## src/rtl/mdio_link_poller.sv

```systemverilog
// Clause-22 MDIO master: polls one PHY status register and decodes it into a 2-bit link code.
// Frame is 64 MDC bits plus one decode cycle; optional MDIO_LINK_POLLER_DEBOUNCE_EN filters link_st.
module mdio_link_poller #(
  parameter int         MDC_DIV        = 50,
  parameter int         POLL_CYCLES    = 10_000_000,
  parameter logic [4:0] PHY_ADDR       = 5'd0,
  parameter logic [4:0] SPEED_REG      = 5'd17,
  parameter int         LINK_BIT       = 10,
  parameter int         SPEED_MSB      = 15,
  parameter int         DEBOUNCE_COUNT = 3
) (
  input  logic       sys_clk,
  input  logic       sys_reset,
  output logic       mdc,
  output logic       mdio_o,
  output logic       mdio_oe,
  input  logic       mdio_i,
  output logic [1:0] link_st,
  output logic       link_valid,
  output logic       rd_error,
  output logic       busy
);

  localparam int DIV_W   = $clog2(2 * MDC_DIV);
  localparam int DIV_MAX = 2 * MDC_DIV - 1;
  localparam int POLL_W  = (POLL_CYCLES > 1) ? $clog2(POLL_CYCLES) : 1;
  localparam logic [13:0] CMD_WORD = {2'b01, 2'b10, PHY_ADDR, SPEED_REG};

  if (MDC_DIV < 2 || DEBOUNCE_COUNT < 1) begin : g_param_check
    $error("mdio_link_poller: MDC_DIV must be >= 2 and DEBOUNCE_COUNT >= 1");
  end

  typedef enum logic [2:0] {
    S_WAIT,
    S_PRE,
    S_CMD,
    S_TA,
    S_DATA,
    S_DECODE
  } state_t;

  state_t            state_q, state_d;
  logic [POLL_W-1:0] poll_q, poll_d;
  logic [DIV_W-1:0]  div_q, div_d;
  logic [5:0]        bit_q, bit_d;
  logic [15:0]       shift_q, shift_d;
  logic              noresp_q, noresp_d;
  logic              mdc_q, mdc_d;
  logic              mdio_o_q, mdio_o_d;
  logic              mdio_oe_q, mdio_oe_d;
  logic [1:0]        link_st_q, link_st_d;
  logic              link_valid_q, link_valid_d;
  logic              rd_error_q, rd_error_d;

  logic              bit_end;
  logic              sample;
  logic              frame_d;
  logic [3:0]        cmd_idx;
  logic [1:0]        speed;
  logic              dec_err;
  logic [1:0]        cand;
  logic [1:0]        st_upd;

  assign bit_end = (div_q == DIV_W'(DIV_MAX));
  assign sample  = (div_q == DIV_W'(MDC_DIV));
  assign speed   = shift_q[SPEED_MSB -: 2];

  // Error frames decode to candidate 00 so the debounce filter treats them as link-down.
  always_comb begin
    dec_err = 1'b0;
    cand    = 2'b00;
    if (noresp_q) begin
      dec_err = 1'b1;
    end else if (shift_q[LINK_BIT]) begin
      case (speed)
        2'b10:   cand = 2'b10;
        2'b01:   cand = 2'b01;
        2'b00:   cand = 2'b11;
        default: dec_err = 1'b1;
      endcase
    end
  end

`ifdef MDIO_LINK_POLLER_DEBOUNCE_EN
  localparam int DB_W = $clog2(DEBOUNCE_COUNT + 1);

  logic [1:0]      db_cand_q, db_cand_d;
  logic [DB_W-1:0] db_cnt_q, db_cnt_d;

  always_comb begin
    db_cand_d = db_cand_q;
    db_cnt_d  = db_cnt_q;
    st_upd    = link_st_q;
    if (state_q == S_DECODE) begin
      if (cand == db_cand_q) begin
        if (db_cnt_q != DB_W'(DEBOUNCE_COUNT)) db_cnt_d = db_cnt_q + DB_W'(1);
      end else begin
        db_cand_d = cand;
        db_cnt_d  = DB_W'(1);
      end
      if (db_cnt_d == DB_W'(DEBOUNCE_COUNT)) st_upd = cand;
    end
  end

  always_ff @(posedge sys_clk) begin
    if (sys_reset) begin
      db_cand_q <= 2'b00;
      db_cnt_q  <= '0;
    end else begin
      db_cand_q <= db_cand_d;
      db_cnt_q  <= db_cnt_d;
    end
  end
`else
  assign st_upd = cand;
`endif

  always_comb begin
    state_d      = state_q;
    poll_d       = poll_q;
    div_d        = div_q;
    bit_d        = bit_q;
    shift_d      = shift_q;
    noresp_d     = noresp_q;
    link_st_d    = link_st_q;
    link_valid_d = link_valid_q;
    rd_error_d   = 1'b0;
    case (state_q)
      S_WAIT: begin
        if (poll_q == POLL_W'(POLL_CYCLES - 1)) begin
          state_d  = S_PRE;
          poll_d   = '0;
          div_d    = '0;
          bit_d    = '0;
          noresp_d = 1'b0;
        end else begin
          poll_d = poll_q + POLL_W'(1);
        end
      end
      S_PRE, S_CMD, S_TA, S_DATA: begin
        if (state_q == S_TA && bit_q == 6'd47 && sample) noresp_d = mdio_i;
        if (state_q == S_DATA && sample) shift_d = {shift_q[14:0], mdio_i};
        if (bit_end) begin
          div_d = '0;
          bit_d = bit_q + 6'd1;
          case (bit_q)
            6'd31:   state_d = S_CMD;
            6'd45:   state_d = S_TA;
            6'd47:   state_d = S_DATA;
            6'd63:   state_d = S_DECODE;
            default: state_d = state_q;
          endcase
        end else begin
          div_d = div_q + DIV_W'(1);
        end
      end
      S_DECODE: begin
        state_d      = S_WAIT;
        poll_d       = '0;
        link_valid_d = ~dec_err;
        rd_error_d   = dec_err;
        link_st_d    = st_upd;
      end
      default: state_d = S_WAIT;
    endcase
  end

  // Pin drivers are computed from next state so they register in step with the bit counters.
  assign frame_d = (state_d == S_PRE) || (state_d == S_CMD) ||
                   (state_d == S_TA)  || (state_d == S_DATA);
  assign cmd_idx = 4'(6'd45 - bit_d);

  always_comb begin
    mdc_d     = frame_d && (div_d >= DIV_W'(MDC_DIV));
    mdio_o_d  = mdio_o_q;
    mdio_oe_d = mdio_oe_q;
    if (!frame_d) begin
      mdio_o_d  = 1'b1;
      mdio_oe_d = 1'b0;
    end else if (div_d == '0) begin
      if (bit_d < 6'd32) begin
        mdio_o_d  = 1'b1;
        mdio_oe_d = 1'b1;
      end else if (bit_d < 6'd46) begin
        mdio_o_d  = CMD_WORD[cmd_idx];
        mdio_oe_d = 1'b1;
      end else begin
        mdio_o_d  = 1'b1;
        mdio_oe_d = 1'b0;
      end
    end
  end

  always_ff @(posedge sys_clk) begin
    if (sys_reset) begin
      state_q      <= S_WAIT;
      poll_q       <= '0;
      div_q        <= '0;
      bit_q        <= '0;
      shift_q      <= '0;
      noresp_q     <= 1'b0;
      mdc_q        <= 1'b0;
      mdio_o_q     <= 1'b1;
      mdio_oe_q    <= 1'b0;
      link_st_q    <= 2'b00;
      link_valid_q <= 1'b0;
      rd_error_q   <= 1'b0;
    end else begin
      state_q      <= state_d;
      poll_q       <= poll_d;
      div_q        <= div_d;
      bit_q        <= bit_d;
      shift_q      <= shift_d;
      noresp_q     <= noresp_d;
      mdc_q        <= mdc_d;
      mdio_o_q     <= mdio_o_d;
      mdio_oe_q    <= mdio_oe_d;
      link_st_q    <= link_st_d;
      link_valid_q <= link_valid_d;
      rd_error_q   <= rd_error_d;
    end
  end

  assign mdc        = mdc_q;
  assign mdio_o     = mdio_o_q;
  assign mdio_oe    = mdio_oe_q;
  assign link_st    = link_st_q;
  assign link_valid = link_valid_q;
  assign rd_error   = rd_error_q;
  assign busy       = (state_q != S_WAIT);

endmodule

```

## config.mk

```make
export PLATFORM = asap7
export DESIGN_NAME = mdio_link_poller
export DESIGN_NICKNAME = d
export VERILOG_FILES = /design/src/rtl/mdio_link_poller.sv
export SDC_FILE = /design/constraint.sdc
export NUM_CORES = 1
export LEC_CHECK = 0
export BUFFER_PORTS_ARGS = -buffer_cell BUFx2_ASAP7_75t_R
export CAP_MARGIN = 15
export CORE_MARGIN = 0.75
export CORE_UTILIZATION = 36
export CORNER = BC
export CTS_BUF_LIST = BUFx8_ASAP7_75t_R
export CTS_CLUSTER_SIZE = 8
export DETAILED_ROUTE_END_ITERATION = 16
export GPL_TIMING_DRIVEN = 1
export PLACE_DENSITY = 0.59
export SYNTH_ARGS = -nofsm -noshare
export SYNTH_HDL_FRONTEND = slang
export SYNTH_SLANG_ARGS = --single-unit
```

## constraint.sdc

```tcl
# times in ps, capacitances in fF
create_clock -name sys_clk -period 360 [get_ports sys_clk]
set_input_delay 54 -clock sys_clk [delete_from_list [all_inputs] [get_ports sys_clk]]
set_output_delay 54 -clock sys_clk [all_outputs]
set_load 0.5 [all_outputs]
```

==> impl_metrics.env, run 1 <==
export IMPL_num_rows=42
export IMPL_gr_total_overflow=0
export IMPL_drtAntennaViolNets=0
export IMPL_final_util_pct=40.25
export IMPL_grt_first_pass_wirelength_um=1366
export IMPL_p_leak_nw=33.46
export IMPL_grt_pass1_vias=3021
export IMPL_crit_path_end_kind="flop"
export IMPL_dp_slack_ps=54.74
export IMPL_required_ps=396
export IMPL_port_buffers=10
export IMPL_ctsHoldBuffers=0
export IMPL_slew_headroom_pct=68.43
export IMPL_grtUsageTotal_pct=6.388
export IMPL_slew_viol_final=0
export IMPL_core_area_um2=131.0
export IMPL_yosysWarningCount=1
export IMPL_post_route_period_util_pct=84.41
export IMPL_synth_cell_area_um2=48.32
export IMPL_cts_resized=0
export IMPL_layout_common_cells="64 x DFFHQNx1, 54 x INVx1, 41 x NAND2x1"
export IMPL_wl_um=812
export IMPL_fillers=670
export IMPL_setup_viol=0
export IMPL_clock_sinks=64
export IMPL_crit_start="poll_q[3]$_SDFFE_PP0P_"
export IMPL_diodes=0
export IMPL_ys_ff_latch=64
export IMPL_nets=407
export IMPL_mostFrequentLayoutCell="DFFHQNx1"
export IMPL_cts_tree="done"
export IMPL_worstPathMaxFanout=8
export IMPL_drt_drc_violations_left=0
export IMPL_clockBufferDepth=2
export IMPL_layout_min_cycle_time_ps=303.9
export IMPL_drive_gt1_share_pct=24.94
export IMPL_wl_per_cell_um=1.647
export IMPL_grt_setup_unrepaired="no"
export IMPL_clockRootBuffer="BUFx8"
export IMPL_path_class="flop to flop"
export IMPL_numCtsBuffers=9
export IMPL_fin_worst_skew_ps=2.665
export IMPL_maxCapViolations=0
export IMPL_netlist_instances=395
export IMPL_clkLatencyLatePin_ps=41
export IMPL_fin_setup_tns_ps=0
export IMPL_setup_ws_ps=56.12
export IMPL_hpwl_um=569.3
export IMPL_p_per_area_nw_per_um2=9812
export IMPL_die_h_um=13.09
export IMPL_avgSynthCellArea_um2=0.1223
export IMPL_die_x_um=13.09
export IMPL_syn_to_final_growth_pct=9.173
export IMPL_grt_max_degree=32
export IMPL_die_area_um2=171.2
export IMPL_syn_nets=398
export IMPL_drtPass1Iterations=2
export IMPL_vias_per_cell=6.665
export IMPL_synth_seq_area_share_pct=38.62
export IMPL_max_freq_ghz=3.291
export IMPL_gp_congestion=0.5545
export IMPL_io_pin_count=11
export IMPL_finalHoldViolCount=0
export IMPL_start_kind="flop"
export IMPL_placed_area_um2=50.61
export IMPL_cts_post_setup_buffers_inserted=0
export IMPL_cts_clk_slew_worst_paths_ps=12
export IMPL_synthTopCellsByArea="DFFHQNx1 39%, NAND2x1 7.4%, NOR2x1 5.3%"
export IMPL_start_util_pct=36.87
export IMPL_worstHoldStart="mdio_i"
export IMPL_r2r_start="poll_q[3]$_SDFFE_PP0P_"
export IMPL_max_vdd_ir_drop_mv=2.856
export IMPL_ys_types=30
export IMPL_synth_top_cell_area_share_pct=38.62
export IMPL_hp_class="input pin to flop"
export IMPL_vias=3286
export IMPL_arrival_ps=340
export IMPL_final_area_um2=52.75
export IMPL_worstMarginPinSlew_ps=101.0
export IMPL_drt_iter0_markers=92
export IMPL_yosys_area_top_type="DFFHQNx1"
export IMPL_cts_max_level=3
export IMPL_status="finished, final reports clean"
-- routing by layer --
metal | share of wire, % | vias up | track usage [%] | wire [um]
M1 | - | 1367 | - | -
M3 | 46 | 119 | 11.41 | 373
M6 | 0 | 0 | 0 | 0
M5 | 1.6 | 0 | 1.782 | 13
M4 | 6.7 | 17 | 2.907 | 54
M2 | 46 | 1783 | 15.29 | 370
M7 | 0 | - | 0 | 0
-- stage by stage --
step / std cells / power, W / hold WS (ps)
global placement: 477 / 0.0002886 / 45.45
floorplan: 395 / 0.0002872 / 44.09
global route: 493 / 0.0005316 / 32.65
finish: 493 / 0.0005176 / 34.65
CTS: 493 / 0.0005224 / 33.93
detailed placement: 477 / 0.0002887 / 45.96
-- cells in the mapped netlist --
master / n
DFFHQNx1: 64
INVx1: 54
NAND2x1: 41
NOR2x1: 29
AND3x1: 24
OR3x1: 23
OA211x2: 20
OA21x2: 17
AO21x1: 16
AND2x2: 14
OR5x1: 12
BUFx2: 11
OR2x2: 11
AOI21x1: 10
OR4x1: 9
AND4x1: 8
OAI21x1: 6
BUFx3: 5
AOI211x1: 4
AND5x1: 2
NAND3x1: 2
OA22x2: 2
OR3x2: 2
XNOR2x2: 2
XOR2x2: 2
AND2x4: 1
AO22x1: 1
OAI22x1: 1
OR2x6: 1
XNOR2x1: 1
-- sequential cells by signal, summed over array words and instances, names as in the netlist --
signal      flops
mdio_oe         1
link_st         2
div_q           7
poll_q         24
bit_q           6
link_valid      1
rd_error        1
state_q         3
mdc             1
noresp_q        1
shift_q        16
mdio_o          1
-- power by group --
group	leakage, nW	internal (W)	switching, W	total [W]
sequential	10.5	0.000269	0.00000103	0.000271
combinational	21.2	0.00000284	0.00000673	0.00000959
clock	1.78	0.000124	0.000114	0.000237
-- cell type report --
class                           count  area (um^2)  area share [%]
Multi-Input combinational cell    261        26.05           49.39
Sequential cell                    64        18.66           35.38
Tap cell                           84        2.449           4.643
Inverter                           54        2.362           4.478
Clock buffer                        9        1.575           2.985
Timing Repair Buffer               14        1.079           2.045
Clock inverter                      7       0.5686           1.078
-- worst paths after layout --
check	to	slack, ps	depth (start not counted)
hold reg to reg	poll_q[5]$_SDFFE_PP0P_	46	2
hold / removal	shift_q[0]$_SDFFE_PP0P_	35	2
setup reg to reg	poll_q[23]$_SDFFE_PP0P_	56	9
setup / recovery	poll_q[23]$_SDFFE_PP0P_	56	9
-- cell families (layout without fill, tap and decap cells) --
| family | after synthesis | after routing | share of synthesized area [%] |
|---|---|---|---|
| and+or+nand+nor | 179 | 179 | 34.43 |
| buffers and inverters | 70 | 84 | 7.453 |
| AOI/OAI and AO/OA | 77 | 77 | 17.80 |
| DFF | 64 | 64 | 38.62 |
| xor gates and xnor gates | 5 | 5 | 1.690 |
-- worst max-delay path, stage by stage, from the launching register on --
cell and delay, ps:
DFFHQNx1 46, OR4x1 29, OR3x2 30, OR2x6 23, OR4x1 32, OR2x2 21, OR5x1 41, OR5x1 41
XNOR2x1 19, AND2x4 14
Power figures use the tool's default switching activity.
==> run 2: changes to the inputs <==
==> constraint.sdc (replaced) <==
# times in ps, capacitances in fF
create_clock -name sys_clk -period 310 [get_ports sys_clk]
set_input_delay 46.5 -clock sys_clk [delete_from_list [all_inputs] [get_ports sys_clk]]
set_output_delay 46.5 -clock sys_clk [all_outputs]
set_load 0.5 [all_outputs]
==> run 2 against run 1 <==
Net effect:
- clock power up 18%
- non-clock buffer count up 10
- wire length up 0.86%
- final area up 1.7%
- sequential share of layout area down 0.60 points
- core utilization up 0.69 points
- global-route usage up 0.10 points
- combinational power up 18%
- worst setup slack worse by 44 ps
- highest routed layer unchanged
==> impl_metrics.env, run 2 (synthesis results as in run 1) <==
export IMPL_routed_top_layer="M5"
export IMPL_diodes=0
export IMPL_grt_setup_unrepaired="no"
export IMPL_clock_sinks=64
export IMPL_status="finished, final reports clean"
export IMPL_clkLatencyLatePin_ps=41
export IMPL_io_pin_count=11
export IMPL_finalHoldViolCount=0
export IMPL_drive_gt1_share_pct=26.49
export IMPL_cts_clk_slew_worst_paths_ps=11
export IMPL_num_rows=42
export IMPL_max_freq_ghz=3.359
export IMPL_clkPwrFrac_pct=46.2
export IMPL_path_class="flop to flop"
export IMPL_port_buffers=10
export IMPL_p_per_area_nw_per_um2=11280
export IMPL_arrival_ps=334
export IMPL_p_sw_w=0.0001350
export IMPL_gr_total_overflow=0
export IMPL_clockRootBuffer="BUFx8"
export IMPL_drtPass1Iterations=4
export IMPL_vias=3301
export IMPL_mostFrequentLayoutCell="DFFHQNx1"
export IMPL_drt_iter0_markers=79
export IMPL_ctsHoldBuffers=0
export IMPL_holdWs_ps=28.87
export IMPL_slew_headroom_pct=66.20
export IMPL_cts_post_setup_buffers_inserted=0
export IMPL_grt_max_degree=32
export IMPL_vias_per_cell=6.563
export IMPL_post_route_period_util_pct=96.02
export IMPL_drt_drc_violations_left=0
export IMPL_worstMarginPinSlew_ps=108.2
export IMPL_placed_area_um2=51.48
export IMPL_fin_worst_skew_ps=2.524
export IMPL_hpwl_um=576.2
export IMPL_grt_first_pass_wirelength_um=1383
export IMPL_drt_m2_wl_um=370
export IMPL_layout_min_cycle_time_ps=297.7
export IMPL_reg_top3="poll_q x24, shift_q x16, div_q x7"
export IMPL_cts_max_level=3
export IMPL_dp_slack_ps=11.79
export IMPL_max_vdd_ir_drop_mv=4.043
export IMPL_slew_viol_final=0
export IMPL_grtUsageTotal_pct=6.492
export IMPL_maxCapViolations=0
export IMPL_hp_class="input pin to flop"
export IMPL_wl_m3_um=386
export IMPL_top_register="poll_q"
export IMPL_wl_um=819
export IMPL_core_area_um2=131.0
export IMPL_p_leak_nw=34.95
export IMPL_start_kind="flop"
export IMPL_start_util_pct=36.87
export IMPL_internal_power_w=0.0004700
export IMPL_die_x_um=13.09
export IMPL_setup_viol=0
export IMPL_required_ps=346
export IMPL_cts_resized=0
export IMPL_pwr_share_seq_pct=51.9
export IMPL_layout_common_cells="64 x DFFHQNx1, 55 x INVx1, 41 x NAND2x1"
export IMPL_clockBufferDepth=2
export IMPL_nets=417
export IMPL_gp_congestion=0.5347
export IMPL_largest_register_ffs=24
export IMPL_power_frac_comb_pct=1.9
export IMPL_crit_path_end_kind="flop"
export IMPL_setup_ws_ps=12.33
export IMPL_p_sw_share_pct=22.31
export IMPL_wl_per_cell_um=1.628
export IMPL_syn_to_final_growth_pct=11.04
export IMPL_fin_setup_tns_ps=0
export IMPL_die_h_um=13.09
export IMPL_grt_pass1_vias=3065
export IMPL_numCtsBuffers=9
export IMPL_wl_m4_um=49
export IMPL_final_area_um2=53.65
export IMPL_die_area_um2=171.2
export IMPL_drtAntennaViolNets=0
export IMPL_worstPathMaxFanout=8
export IMPL_cts_tree="done"
[run 2: cell count changes in the layout (fill, tap and decap cells not counted)]
cell	change
INVx3	-3
INVx5	-2
BUFx8	+1
INVx4	+2
BUFx3	+10
INVx2	+1
INVx1	+1
[run 2: power groups by stage]
stage               clock (W)  combinational, W  sequential [W]
floorplan                   0        0.00000970        0.000324
global placement            0         0.0000114        0.000324
detailed placement          0         0.0000115        0.000324
CTS                  0.000285         0.0000115        0.000314
global route         0.000296         0.0000120        0.000314
finish               0.000280         0.0000113        0.000314
[run 2: final cells by class]
type                            count  area (um^2)
Tap cell                           84        2.449
Fill cell                         657        77.39
Timing Repair Buffer               24        1.954
Clock buffer                       10        1.750
Clock inverter                      6       0.4228
Inverter                           54        2.362
Multi-Input combinational cell    261        26.05
Sequential cell                    64        18.66
[run 2: worst max-delay path, stage by stage (launching register included)]
cell      delay [ps]
DFFHQNx1          47
OR4x1             28
OR3x2             30
OR2x6             23
OR4x1             29
OR2x2             19
OR5x1             42
OR5x1             41
XNOR2x1           19
AND2x4            14
[run 2: metrics by stage]
stage                     util [%]  std cells  total power, W
after floorplan                  -        395       0.0003335
after global placement       39.29        487       0.0003352
after detailed placement     39.29        487       0.0003353
after CTS                    40.94        503       0.0006110
after global routing         40.94        503       0.0006218
final                        40.94        503       0.0006051
[run 2: routing by layer]
layer | GRT usage, % | vias to the layer above
M7 | 0 | -
M6 | 0 | 0
M5 | 1.682 | 0
M4 | 2.835 | 14
M3 | 12.17 | 108
M2 | 15.11 | 1793
M1 | - | 1386
[run 2: worst paths after layout]
check                               from                      end  slack (ps)  cells past startpoint
hold reg to reg   poll_q[5]$_SDFFE_PP0P_   poll_q[5]$_SDFFE_PP0P_          47                      2
setup reg to reg  poll_q[0]$_SDFFE_PP0P_  poll_q[23]$_SDFFE_PP0P_          12                      9
hold / removal                    mdio_i  shift_q[0]$_SDFFE_PP0P_          29                      2
setup / recovery  poll_q[0]$_SDFFE_PP0P_  poll_q[23]$_SDFFE_PP0P_          12                      9
==> run 3: changes to the inputs <==
--- a/config.mk
+++ b/config.mk
@@ -15,6 +15,7 @@
 export DETAILED_ROUTE_END_ITERATION = 16
 export GPL_TIMING_DRIVEN = 1
 export PLACE_DENSITY = 0.59
+export RECOVER_POWER = 50
 export SYNTH_ARGS = -nofsm -noshare
 export SYNTH_HDL_FRONTEND = slang
 export SYNTH_SLANG_ARGS = --single-unit
==> run 3 against run 2 <==
Net effect:
- sequential share of layout area is 0.057 points higher
- sequential power hardly changed
- sequential cell count stayed put
- core utilization is 0.067 points lower
- clock-buffer cell count stayed put
- clock power hardly changed
- total power hardly changed
- worst hold slack hardly changed
- wire length is 0.37% higher
- die area stayed put
- critical endpoint unchanged
- largest cell class unchanged
- largest power group unchanged
==> impl_metrics.env, run 3 (synthesis results as in run 1) <==
export IMPL_path_class="flop to flop"
export IMPL_hpwl_um=576.2
export IMPL_setup_viol=0
export IMPL_clock_sinks=64
export IMPL_fin_cells=503
export IMPL_worstMarginPinSlew_ps=105.8
export IMPL_wl_per_cell_um=1.634
export IMPL_fin_setup_tns_ps=0
export IMPL_cts_post_setup_buffers_inserted=0
export IMPL_largest_register_ffs=24
export IMPL_die_h_um=13.09
export IMPL_p_sw_share_pct=22.36
export IMPL_die_area_um2=171.2
export IMPL_io_pin_count=11
export IMPL_p_sw_w=0.0001353
export IMPL_cts_clk_slew_worst_paths_ps=12
export IMPL_grtUsageTotal_pct=6.492
export IMPL_grt_first_pass_wirelength_um=1383
export IMPL_clkPwrFrac_pct=46.2
export IMPL_dp_cells=487
export IMPL_setup_ws_ps=12.18
export IMPL_reg_top3="poll_q x24, shift_q x16, div_q x7"
export IMPL_wl_um=822
export IMPL_drt_drc_violations_left=0
export IMPL_cts_resized=0
export IMPL_crit_path_end_kind="flop"
export IMPL_die_x_um=13.09
export IMPL_hold_end="shift_q[0]$_SDFFE_PP0P_"
export IMPL_internal_power_w=0.0004699
export IMPL_hp_class="input pin to flop"
export IMPL_max_vdd_ir_drop_mv=4.043
export IMPL_holdWs_ps=28.84
export IMPL_top_register="poll_q"
export IMPL_power_frac_comb_pct=1.8
export IMPL_cts_tree="done"
export IMPL_layout_common_cells="64 x DFFHQNx1, 55 x INVx1, 41 x NAND2x1"
export IMPL_syn_to_final_growth_pct=10.86
export IMPL_worstHoldStart="mdio_i"
export IMPL_diodes=0
export IMPL_finalHoldViolCount=0
export IMPL_max_freq_ghz=3.358
export IMPL_clkLatencyLatePin_ps=41
export IMPL_layout_min_cycle_time_ps=297.8
export IMPL_drtPass1Iterations=3
export IMPL_arrival_ps=334
export IMPL_p_per_area_nw_per_um2=11300
export IMPL_drt_iter0_markers=91
export IMPL_required_ps=346
export IMPL_mostFrequentLayoutCell="DFFHQNx1"
export IMPL_vias_per_cell=6.588
export IMPL_worstPathMaxFanout=8
export IMPL_status="finished, final reports clean"
export IMPL_worstReg2RegEnd="poll_q[23]$_SDFFE_PP0P_"
export IMPL_pwr_share_seq_pct=51.9
export IMPL_grt_pass1_vias=3065
export IMPL_slew_viol_final=0
export IMPL_port_buffers=10
export IMPL_rrSetupSlack_ps=12
export IMPL_drtAntennaViolNets=0
export IMPL_r2r_start="poll_q[0]$_SDFFE_PP0P_"
export IMPL_start_kind="flop"
export IMPL_r2r_cells=9
export IMPL_gr_total_overflow=0
export IMPL_vias=3314
export IMPL_fin_worst_skew_ps=2.520
export IMPL_cts_max_level=3
export IMPL_numCtsBuffers=9
export IMPL_clockBufferDepth=2
export IMPL_gp_congestion=0.5347
export IMPL_core_area_um2=131.0
export IMPL_nets=417
export IMPL_grt_max_degree=32
export IMPL_start_util_pct=36.87
export IMPL_holdPathStages=2
export IMPL_num_rows=42
export IMPL_p_leak_nw=34.72
export IMPL_clockRootBuffer="BUFx8"
export IMPL_dp_slack_ps=11.79
export IMPL_ctsHoldBuffers=0
export IMPL_post_route_period_util_pct=96.07
export IMPL_maxCapViolations=0
export IMPL_drive_gt1_share_pct=26.49
export IMPL_p_total_w=0.0006053
export IMPL_slew_headroom_pct=66.94
export IMPL_grt_setup_unrepaired="no"
## run 3: changes by cell type in the layout (fill, tap and decap cells not counted)
cell / before / now
BUFx2: 10 / 16
BUFx3: 14 / 8
## run 3: stage by stage
| stage | utilization [%] | instance area, um^2 |
|---|---|---|
| global placement | 39.29 | 51.48 |
| floorplan | - | 48.32 |
| finish | 40.88 | 53.57 |
| CTS | 40.94 | 53.65 |
| detailed placement | 39.29 | 51.48 |
| global route | 40.88 | 53.57 |
## run 3: power by group through the flow
stage               registers, W  clock network (W)   logic (W)
floorplan               0.000324                  0  0.00000970
global placement        0.000324                  0   0.0000114
detailed placement      0.000324                  0   0.0000115
CTS                     0.000314           0.000285   0.0000115
global route            0.000314           0.000296   0.0000119
finish                  0.000314           0.000280   0.0000111
## run 3: metal layers
layer  global-route usage (%)  wire [um]
M2                      15.11        376
M5                      1.682         13
M4                      2.835         48
M7                          0          0
M6                          0          0
M3                      12.17        384
## run 3: layout make-up
| class | instances | area, um^2 |
|---|---|---|
| fill | 659 | 77.48 |
| multi-input combinational | 261 | 26.05 |
| sequential | 64 | 18.66 |
| tap | 84 | 2.449 |
| inverter | 54 | 2.362 |
| timing repair buffer | 24 | 1.866 |
| clock buffer | 10 | 1.750 |
| clock inverter | 6 | 0.4228 |
## run 3: worst max path at each step
stage | slack [ps] | cells past startpoint | to | start
finish | 12 | 9 | poll_q[23]$_SDFFE_PP0P_ | poll_q[0]$_SDFFE_PP0P_
global route | 7 | 9 | poll_q[23]$_SDFFE_PP0P_ | poll_q[0]$_SDFFE_PP0P_
CTS | 13 | 9 | poll_q[23]$_SDFFE_PP0P_ | poll_q[0]$_SDFFE_PP0P_
detailed placement | 12 | 9 | poll_q[23]$_SDFFE_PP0P_ | poll_q[0]$_SDFFE_PP0P_
global placement | 13 | 9 | poll_q[23]$_SDFFE_PP0P_ | poll_q[0]$_SDFFE_PP0P_
floorplan | 13 | 9 | poll_q[23]$_SDFFE_PP0P_ | poll_q[3]$_SDFFE_PP0P_
## run 3: critical path, cell delays in order (launching register included)
cell	delay, ps
DFFHQNx1	47
OR4x1	28
OR3x2	30
OR2x6	23
OR4x1	29
OR2x2	19
OR5x1	42
OR5x1	41
XNOR2x1	19
AND2x4	14
